## config.mk

```make
export PLATFORM = asap7
export DESIGN_NAME = sign_extend_reg
export DESIGN_NICKNAME = d
export VERILOG_FILES = /design/src/rtl/ext_pkg.sv /design/src/rtl/sign_extend_comb.sv /design/src/rtl/sign_extend_reg.sv
export SDC_FILE = /design/constraint.sdc
export NUM_CORES = 1
export LEC_CHECK = 0
export BUFFER_PORTS_ARGS = -buffer_cell BUFx2_ASAP7_75t_R
export CAP_MARGIN = 0
export CORE_UTILIZATION = 37
export CORNER = TC
export DETAILED_ROUTE_END_ITERATION = 10
export GPL_TIMING_DRIVEN = 1
export HOLD_SLACK_MARGIN = 6.0
export SETUP_SLACK_MARGIN = 20.0
export SYNTH_ARGS = -nofsm -noshare
export SYNTH_HDL_FRONTEND = slang
export SYNTH_SLANG_ARGS = --single-unit
```

## constraint.sdc

```tcl
# times in ps, capacitances in fF
create_clock -name i_clk -period 275 [get_ports i_clk]
set_input_delay 0 -clock i_clk [delete_from_list [all_inputs] [get_ports i_clk]]
set_output_delay 0 -clock i_clk [all_outputs]
set_load 2 [all_outputs]
```

## src/rtl/ext_pkg.sv

```systemverilog
// ext_pkg: mode encodings and widths shared by the immediate-extension unit
package ext_pkg;
   localparam int IMM_W  = 16;
   localparam int WORD_W = 32;
   localparam logic [1:0] EXT_SIGN  = 2'b00;
   localparam logic [1:0] EXT_ZERO  = 2'b01;
   localparam logic [1:0] EXT_UPPER = 2'b10;
   localparam logic [1:0] EXT_BYTE  = 2'b11;
endpackage

```

## src/rtl/sign_extend_comb.sv

```systemverilog
// sign_extend_comb: combinational mode mux widening an immediate to a word
//   mode   - extension mode (EXT_SIGN/EXT_ZERO/EXT_UPPER/EXT_BYTE)
//   data   - immediate field, IN_W bits
//   result - extended word, OUT_W bits (OUT_W must be 2*IN_W for upper mode)
module sign_extend_comb
   import ext_pkg::*;
#(
   parameter int IN_W  = IMM_W,
   parameter int OUT_W = WORD_W
) (
   input  logic [1:0]       mode,
   input  logic [IN_W-1:0]  data,
   output logic [OUT_W-1:0] result
);
   always_comb
      result = mode == EXT_SIGN  ? {{(OUT_W-IN_W){data[IN_W-1]}}, data} :
               mode == EXT_ZERO  ? {{(OUT_W-IN_W){1'b0}}, data} :
               mode == EXT_UPPER ? {data, {(OUT_W-IN_W){1'b0}}} :
                                   {{(OUT_W-8){data[7]}}, data[7:0]};
endmodule

```

## src/rtl/sign_extend_reg.sv

```systemverilog
// sign_extend_reg: registered immediate extension with a one-cycle valid strobe
//   i_clk   - rising-edge clock
//   i_rst_n - asynchronous active-low reset, clears o_data and o_valid
//   i_valid - request strobe; i_mode and i_data sampled when high
//   i_mode  - extension mode
//   i_data  - immediate field
//   o_valid - high for one cycle after each accepted request
//   o_data  - extended result, held between requests
module sign_extend_reg
   import ext_pkg::*;
#(
   parameter int IN_W  = IMM_W,
   parameter int OUT_W = WORD_W
) (
   input  logic             i_clk,
   input  logic             i_rst_n,
   input  logic             i_valid,
   input  logic [1:0]       i_mode,
   input  logic [IN_W-1:0]  i_data,
   output logic             o_valid,
   output logic [OUT_W-1:0] o_data
);
   logic [OUT_W-1:0] ext;
   sign_extend_comb #(.IN_W(IN_W), .OUT_W(OUT_W)) u_comb (
      .mode   (i_mode),
      .data   (i_data),
      .result (ext)
   );
   // o_data only loads on a request, so X on idle inputs never reaches it
   always_ff @(posedge i_clk or negedge i_rst_n)
      if (!i_rst_n) begin
         o_valid <= 1'b0;
         o_data  <= '0;
      end else begin
         o_valid <= i_valid;
         if (i_valid) o_data <= ext;
      end
endmodule

```

==> results of run 1 <==
==> path summary, 6_finish.rpt <==
check / end / startpoint / slack [ps] / cells past startpoint
worst min-delay path: o_data[9] / i_data[9] / 9 / 4
max in group asynchronous: o_data[25] / i_rst_n / 224 / 4
worst min register to register: o_data[31] / o_data[31] / 58 / 1
min in group asynchronous: o_data[3] / i_rst_n / 16 / 4
worst max-delay path: o_data[15] / o_data[15] / 119 / 2
worst max register to register: o_data[23] / o_data[23] / 146 / 3
==> cell type report <==
cell class / count / share of cell area [%]
multi-input combinational: 83 / 27.96
clock buffer: 7 / 1.835
tie: 33 / 4.325
inverter: 37 / 4.849
timing repair buffer: 84 / 18.48
sequential: 33 / 37.48
tap: 58 / 5.068
==> layer usage <==
metal  part of all wire, %  vias to the layer above  global-route usage (%)
M7                       0                        -                       0
M6                       0                        0                       0
M5                     7.7                        0                   3.297
M4                     9.2                       39                   2.230
M3                      45                      124                   11.58
M2                      38                      986                   13.83
M1                       -                      729                       -
==> power breakdown <==
group / switching, mW / internal, mW / total (mW)
Combinational: 0.0463 / 0.0464 / 0.0928
Sequential: 0.00790 / 0.127 / 0.135
Clock: 0.0434 / 0.0342 / 0.0776
Total: 0.0976 / 0.208 / 0.306
==> synth_stat cells <==
library cell / n
BUFx6f: 2
TIEHIx1: 1
AO21x1: 16
AND2x2: 15
AO31x2: 1
DFFASRHQNx1: 33
AND3x4: 1
NAND3x1: 1
OA22x2: 8
AND3x1: 1
OA21x2: 7
BUFx3: 5
NOR2x1: 14
AOI21x1: 2
OA211x2: 3
AO221x2: 14
BUFx2: 4
INVx1: 37
==> through the flow <==
| stage | setup slack, ps | instances | hold slack (ps) |
|---|---|---|---|
| floorplan | 143.2 | 197 | -21.16 |
| global placement | 98.30 | 300 | 30.45 |
| detailed placement | 98.41 | 300 | 30.36 |
| CTS | 117.4 | 334 | 6.794 |
| global route | 111.9 | 335 | 6.185 |
| finish | 119.1 | 335 | 9.299 |
==> repair_timing <==
action / CTS / global route
setup buffers: 0 / 0
hold buffers: 27 / 1
hold endpoints to repair: 66 / 1
gates resized for setup: 0 / 0
setup endpoints to repair: 0 / 0
==> worst min-delay path: stages <==
cell,delay [ps]
BUFx2,15
BUFx2,18
AO21x1,19
OA22x2,24
==> flip-flops by register name, indices dropped and copies added, names as in the netlist <==
| name | count |
|---|---|
| o_data | 32 |
| o_valid | 1 |
==> cell families after synthesis <==
logic type / share of synthesized area, %
and+or+nand+nor: 12.19
buffers and inverters: 10.76
DFF: 51.01
other: 0.1784
AOI/OAI and AO/OA: 25.86
==> qor.csv, run 1 <==
stage,metric,value,unit
run_status,run_status,finished clean,
critical_path,cp-start-kind,flip-flop,
finish,multi_input_area,9.331,um2
synth,synth.cell_area,24.52,um2
cts,cts.clk_slew.worst_paths,29,ps
hold_path,hold_path_class,in2reg,
cts,insertion_delay,49,ps
routing,wl_m2,187,um
sta,hold_viol,0,
sta,setup_viol,0,
floorplanning,initial_core_util,38.67,%
routing,drtAntennaViolNets,0,
sta,clock_skew,0,ps
finish,fin_area,33.37,um2
critical_path,crit_buf_inv,2,
routing,avgRoutedWirePerCell,1.466,um
finish,final_cell_mix,"BUFx2, INVx1, DFFASRHQNx1, TIEHIx1, AO21x1",
finish,seq_area,12.51,um2
cts,cts_buffer_depth,2,
power,max-vdd-ir-drop,2278,uV
power,finalPower,305.7,uW
sta,slew_headroom,56.30,%
synth,ys_seq_area_share,51.01,%
synth,ys_ff_latch,33,
routing,avgViaCountPerCell,5.606,
critical_path,endpoint_kind,output port,
finish,drive_gt1_share,50.54,%
place,dp_hpwl,359,um
cts,htreeDepth,2,
routing,drt_wl_total,491,um
synth,synth.distinct_cells,18,
floorplanning,die_x,10.14,um
floorplanning,dieArea,102.8,um2
synth,postSynthCellCount,165,
routing,wl_m3,219,um
global_route,grt_pass1_vias,1868,
flow_run,drv_cap,0,
cts,cts_num_sinks,33,
finish,fin_util,52.62,%
sta,drv_slew,0,
cts,cts_root_buf,BUFx2,
cts,cts_tree,built,
floorplanning,die_h,10.14,um
floorplanning,coreArea,63.42,um2
critical_path,cp_slowest_cell,DFFASRHQNx1,
critical_path,path_cells,INVx1 -> BUFx2,
finish,insertedDiodeCount,0,
synth,synth_area_leaders,"DFFASRHQNx1, AO221x2, INVx1",
sta,fin_setup_tns,0,ps
global_route,grt-ovfl-total,0,
power,powerDensity,9160,mW/mm2
synth,syn_area_per_cell,0.1486,um2
finish,mostFrequentLayoutCell,BUFx2,
global_route,grt_max_degree,37,
sta,rsz0062_at_grt,false,
critical_path,worst_ep_arrival_time,156,ps
global_route,grt_pass1_wl,811,um
critical_path,cp_data_required_time,275,ps
routing,dr.pass1.iters,4,
floorplanning,ioPinCount,54,
global_route,grt_usage,6.269,%
floorplanning,rows,29,
finish,fin_nets,298,
synth,yosysTopAreaCellShare,51.01,%
sta,fin_crit,155.9,ps
synth,synth.largest_area_cell,DFFASRHQNx1,
sta,fmax,6416,MHz
cts,cts_made_buffers,5,
place,port_buffers,53,
sta,worst_pin_slew,139.8,ps
critical_path,path_max_fanout,2,
routing,drc,0,
routing,drtIter0Drc,54,
critical_path,critPathMaxStageDelay,70,ps
place,placed_cell_area,30.72,um2
critical_path,path_class,reg2out,
sta,post-route-period-util,56.68,%
power,p_leak,20.61,nW
critical_path,cp_top_family,flip-flops,
routing,m4_length,45,um
routing,route.vias.total,1878,
finish,area_delta_synth_final,36.09,%
synth,ys_warn_count,1,
place,globalplace.congestion,0.5159,
finish,n_fill_cell,399,
Power figures use the tool's default switching activity.
==> run 2, diff against run 1 <==
==> constraint.sdc (replaced) <==
# times in ps, capacitances in fF
create_clock -name i_clk -period 140 [get_ports i_clk]
set_input_delay 0 -clock i_clk [delete_from_list [all_inputs] [get_ports i_clk]]
set_output_delay 0 -clock i_clk [all_outputs]
set_load 2 [all_outputs]
==> run 2 against run 1 <==
The flow now finishes with violations (setup timing). Worst hold slack worse by 0.74 ps. Worst setup slack worse by 130 ps. Wire length up 7.5%. First-iteration DRC count down 28%. Critical path depth unchanged. Clock power up 88%. Power up 110%. Utilization up 5.1 points. Die area unchanged. Register-to-register slack worse by 160 ps. Final cell count up 8.7%. Combinational power up 150%. Critical path type unchanged. Highest routed layer unchanged.
==> qor.csv, run 2 (synthesis results as in run 1) <==
stage,metric,value,unit,change
run_status,run_status,"finished, violations left",,
run_status,violations,setup timing,,
finish,mostFrequentLayoutCell,BUFx2,,
cts,htreeDepth,2,,unchanged
critical_path,worst_ep_arrival_time,151,ps,-5 ps
place,port_buffers,53,,unchanged
finish,insertedDiodeCount,0,,unchanged
floorplanning,die_h,10.14,um,unchanged
global_route,grt_pass1_wl,856,um,+5.5%
routing,route.vias.total,1962,,+4.5%
routing,drc,0,,unchanged
finish,finalNonFillerCells,364,,+8.7%
sta,slew_headroom,82.39,%,+26 points
critical_path,cp_data_required_time,140,ps,-135 ps
floorplanning,dieArea,102.8,um2,unchanged
sta,fin_crit,151.3,ps,
finish,max_flop_register,o_data,,
sta,drv_slew,0,,unchanged
finish,fin_nets,326,,+9.4%
sta,fin_ws,-11.31,ps,-130.4 ps
floorplanning,rows,29,,unchanged
critical_path,critPathMaxStageDelay,62,ps,-8 ps
power,powerDensity,17430,mW/mm2,+90%
sta,setup_viol,34,,+34
critical_path,path_class,reg2out,,
cts,cts.clk_slew.worst_paths,30,ps,about the same
sta,clock_skew,0,ps,unchanged
sta,fin_setup_tns,-242.7,ps,-242.7 ps
power,p_leak,25.53,nW,+24%
global_route,grt_max_degree,24,,-35%
sta,holdWs,8.560,ps,-0.7393 ps
finish,drive_gt1_share,55.88,%,+5.3 points
finish,final_cell_mix,"BUFx2, BUFx3, INVx1",,
critical_path,cp-start-kind,flip-flop,,
place,globalplace.congestion,0.5131,,-0.54%
global_route,grt_pass1_vias,1913,,+2.4%
routing,avgRoutedWirePerCell,1.451,um,-1.0%
flow_run,drv_cap,0,,unchanged
critical_path,cp_slowest_cell,DFFASRHQNx1,,
cts,insertion_delay,51,ps,about the same
routing,dr.pass1.iters,4,,unchanged
finish,largest_reg_flops,32,,unchanged
sta,hold_viol,0,,unchanged
global_route,grt-ovfl-total,0,,unchanged
routing,drt_wl_total,528,um,+7.5%
routing,drtIter0Drc,39,,-28%
global_route,grt_usage,6.630,%,+0.36 points
sta,worst_pin_slew,56.37,ps,-83.47 ps
critical_path,path_max_fanout,2,,unchanged
floorplanning,initial_core_util,38.67,%,unchanged
sta,rsz0062_at_grt,true,,
power,finalPower,638.2,uW,+110%
cts,cts_tree,built,,
finish,n_fill_cell,384,,-3.8%
critical_path,endpoint_kind,output port,,
cts,cts_buffer_depth,2,,unchanged
place,post-place-ws,-10.89,ps,-109.3 ps
cts,cts_root_buf,BUFx2,,
routing,avgViaCountPerCell,5.390,,-3.9%
power,max-vdd-ir-drop,4632,uV,+100%
finish,reg_top3,"o_data (32), o_valid (1)",,
routing,drtAntennaViolNets,0,,unchanged
cts,cts_num_sinks,33,,unchanged
finish,area_delta_synth_final,49.34,%,
sta,post-route-period-util,108.1,%,
place,dpl.cell_count,310,,+3.3%
sta,fmax,6609,MHz,
floorplanning,die_x,10.14,um,unchanged
floorplanning,ioPinCount,54,,unchanged
floorplanning,coreArea,63.42,um2,unchanged
hold_path,hold_path_class,in2reg,,
cts,cts_made_buffers,5,,unchanged
place,dp_hpwl,388.3,um,+8.2%
critical_path,path_cells,INVx1 -> BUFx3,,
-- run 2: worst max-delay path: cells and delay by family (launching register included) --
kind                   cells  cell delay [ps]
flip-flops                 1               62
buffers and inverters      2               38
-- run 2: final timing paths --
| check | to | slack (ps) | from | depth (start not counted) |
|---|---|---|---|---|
| max | o_data[0] | -11 | o_data[0] | 2 |
| max in group asynchronous | o_data[21] | 66 | i_rst_n | 6 |
| max reg2reg | o_data[22] | -10 | o_data[22] | 4 |
| min | o_data[31] | 9 | i_mode[0] | 4 |
| min in group asynchronous | o_data[9] | 9 | i_rst_n | 5 |
| min reg2reg | o_data[1] | 70 | o_data[1] | 2 |
-- run 2: per-layer routing --
| layer | GRT usage, % | wire, um | vias to the layer above |
|---|---|---|---|
| M7 | 0 | 0 | - |
| M6 | 0 | 0 | 0 |
| M5 | 3.719 | 38 | 0 |
| M4 | 2.474 | 42 | 42 |
| M3 | 12.17 | 246 | 100 |
| M2 | 14.39 | 200 | 1034 |
| M1 | - | - | 786 |
-- run 2: power by group --
part | internal (mW) | switching, mW | leakage, nW | total, mW
Combinational | 0.128 | 0.102 | 19.3 | 0.230
Sequential | 0.250 | 0.0129 | 5.64 | 0.263
Clock | 0.0572 | 0.0883 | 0.546 | 0.146
-- run 2: per-stage QoR --
step	area, um2	util (%)
after CTS	36.36	57.33
after floorplan	26.03	-
after global routing	36.63	57.75
after detailed placement	31.97	50.41
final	36.63	57.75
after global placement	31.97	50.41
-- run 2: cell type report --
class | instances | area, um2 | area share (%)
Timing Repair Buffer | 112 | 9.419 | 25.72
Inverter | 37 | 1.648 | 4.498
Multi-Input combinational cell | 83 | 9.331 | 25.48
Tie cell | 33 | 1.443 | 3.941
Clock buffer | 8 | 0.5832 | 1.592
Tap cell | 58 | 1.691 | 4.618
Sequential cell | 33 | 12.51 | 34.16
-- run 2: repair_timing --
item                                   CTS  global route
setup buffers                           13             3
setup endpoints to repair               34            47
hold buffers                            30             0
resized for setup                       33             0
endpoints found under the hold margin   65             0
pin swaps                                7             1
==> run 3, diff against run 2 <==
--- a/config.mk
+++ b/config.mk
@@ -7,6 +7,7 @@
 export LEC_CHECK = 0
 export BUFFER_PORTS_ARGS = -buffer_cell BUFx2_ASAP7_75t_R
 export CAP_MARGIN = 0
+export CORE_MARGIN = 1.2
 export CORE_UTILIZATION = 37
 export CORNER = TC
 export DETAILED_ROUTE_END_ITERATION = 10
==> constraint.sdc (replaced) <==
# times in ps, capacitances in fF
create_clock -name i_clk -period 180 [get_ports i_clk]
set_input_delay 9 -clock i_clk [delete_from_list [all_inputs] [get_ports i_clk]]
set_output_delay 9 -clock i_clk [all_outputs]
set_load 2 [all_outputs]
==> run 3 against run 2 <==
Highest routed layer unchanged. Clock skew stayed put. Sequential share of layout area grew 0.64 points. Critical path depth did not move. Worst setup slack improved by 29 ps. The flow now finishes without violations. Global-route usage decreased by 0.45 points. Die area increased by 8.0%. Largest cell class unchanged.
==> qor.csv, run 3 (synthesis results as in run 1) <==
stage,metric,value,unit,change
run_status,run_status,finished clean,,
routing,dr.pass1.iters,4,,unchanged
floorplanning,initial_core_util,38.93,%,+0.26 points
cts,cts_num_sinks,33,,unchanged
cts,cts_buffer_depth,2,,unchanged
sta,clock_skew,0,ps,unchanged
power,finalPower,508.1,uW,-20%
power,power.share.clock,24.8,%,+2.0 points
finish,area_delta_synth_final,46.61,%,
sta,fmax,6167,MHz,
cts,cts_tree,built,,
global_route,grt_pass1_vias,1909,,-0.21%
finish,insertedDiodeCount,0,,unchanged
global_route,grt-ovfl-total,0,,unchanged
finish,fin_area,35.95,um2,-1.8%
power,power_switching_share,31.69,%,-0.14 points
place,dp_hpwl,390,um,+0.44%
sta,rsz0062_at_grt,true,,
sta,drv_slew,0,,unchanged
cts,htreeDepth,2,,unchanged
floorplanning,dieArea,111.1,um2,+8.0%
sta,fin_setup_tns,0,ps,+242.7 ps
routing,drt_wl_total,544,um,+3.0%
routing,avgViaCountPerCell,5.462,,+1.3%
sta,post-route-period-util,90.08,%,
global_route,grt_max_degree,34,,+42%
critical_path,path_class,reg2out,,
power,p_leak,24.76,nW,-3.0%
finish,fin_nets,319,,-2.1%
finish,drive_gt1_share,54.52,%,-1.4 points
floorplanning,coreArea,63.00,um2,-0.67%
sta,setup_viol,0,,-100%
critical_path,cp_data_required_time,171,ps,+31 ps
place,globalplace.congestion,0.5252,,+2.4%
power,p_seq_share,40.3,%,-0.9 points
floorplanning,rows,29,,unchanged
global_route,grt_pass1_wl,881,um,+2.9%
finish,largest_reg_flops,32,,unchanged
finish,max_flop_register,o_data,,
global_route,grt_usage,6.178,%,-0.45 points
routing,avgRoutedWirePerCell,1.524,um,+5.1%
place,port_buffers,53,,unchanged
routing,drtIter0Drc,60,,+54%
critical_path,cp-start-kind,flip-flop,,
sta,fin_crit,162.1,ps,
floorplanning,ioPinCount,54,,unchanged
routing,route.vias.total,1950,,-0.61%
critical_path,path_max_fanout,2,,unchanged
cts,cts.clk_slew.worst_paths,31,ps,about the same
critical_path,endpoint_kind,output port,,
cts,cts_made_buffers,5,,unchanged
sta,holdWs,9.372,ps,+0.8125 ps
place,post-place-ws,14.78,ps,+25.67 ps
place,placed_cell_area,31.39,um2,-1.8%
hold_path,hold_path_class,in2reg,,
routing,drtAntennaViolNets,0,,unchanged
critical_path,worst_ep_arrival_time,153,ps,+2 ps
finish,final_cell_mix,"BUFx3, BUFx2, INVx1",,
routing,drc,0,,unchanged
finish,mostFrequentLayoutCell,BUFx3,,
sta,worst_pin_slew,147.4,ps,+91.04 ps
power,switching_power,161.0,uW,-21%
power,internal_power,347.0,uW,-20%
sta,fin_ws,17.85,ps,+29.17 ps
sta,slew_headroom,53.93,%,-28 points
cts,insertion_delay,51,ps,about the same
sta,hold_viol,0,,unchanged
cts,cts_root_buf,BUFx2,,
floorplanning,die_h,10.54,um,+3.9%
power,powerDensity,14130,mW/mm2,-19%
finish,reg_top3,"o_data (32), o_valid (1)",,
flow_run,drv_cap,0,,unchanged
power,p_comb_share,34.9,%,-1.1 points
power,max-vdd-ir-drop,3327,uV,-28%
floorplanning,die_x,10.54,um,+3.9%
run 3: final timing paths:
check                        endpoint       start  cells after the start  slack (ps)
max                        o_data[15]  o_data[15]                      2          18
min                        o_data[31]   i_data[7]                      4           9
max reg2reg                o_data[26]  o_data[26]                      4          28
min reg2reg                 o_data[3]   o_data[3]                      2          69
max in group asynchronous  o_data[13]     i_rst_n                      4         118
min in group asynchronous   o_data[4]     i_rst_n                      4          23
run 3: critical path: stages (launching register included):
cell and delay [ps]:
DFFASRHQNx1 69, INVx1 14, BUFx3 20
run 3: power by group through the flow:
stage          logic [mW]  registers (mW)  clock network, mW
4_1_cts             0.171           0.205              0.129
3_3_place_gp        0.136           0.212                  0
6_report            0.177           0.205              0.126
5_1_grt             0.187           0.206              0.134
3_5_place_dp        0.137           0.212                  0
2_1_floorplan      0.0899           0.211                  0
run 3: layout make-up:
class	instances	area (um2)
fillers	396	27.05
flip-flops and latches	33	12.51
multi-input cells	83	9.331
repair buffers	105	8.661
well taps	58	1.691
inverters	37	1.633
tie cells	33	1.443
clock buffers	7	0.6124
clock inverters	1	0.07290
run 3: what timing repair did:
action / 4_1_cts / 5_1_grt
hold buffers: 23 / 1
setup buffers: 15 / 3
resized for setup: 22 / 13
endpoints found under the hold margin: 60 / 4
setup endpoints to repair: 23 / 33
run 3: routing by layer:
| layer | track usage (%) | wire length [um] | vias to the layer above |
|---|---|---|---|
| M7 | 0 | 0 | - |
| M6 | 0 | 0 | 0 |
| M5 | 3.351 | 41 | 0 |
| M4 | 1.743 | 35 | 40 |
| M3 | 11.67 | 250 | 103 |
| M2 | 13.57 | 217 | 1035 |
| M1 | - | - | 772 |
run 3: through the flow:
step           std cells  util (%)
6_report             357     57.07
3_5_place_dp         307     49.83
3_3_place_gp         307     49.83
2_1_floorplan        197         -
4_1_cts              353     56.17
5_1_grt              357     57.07
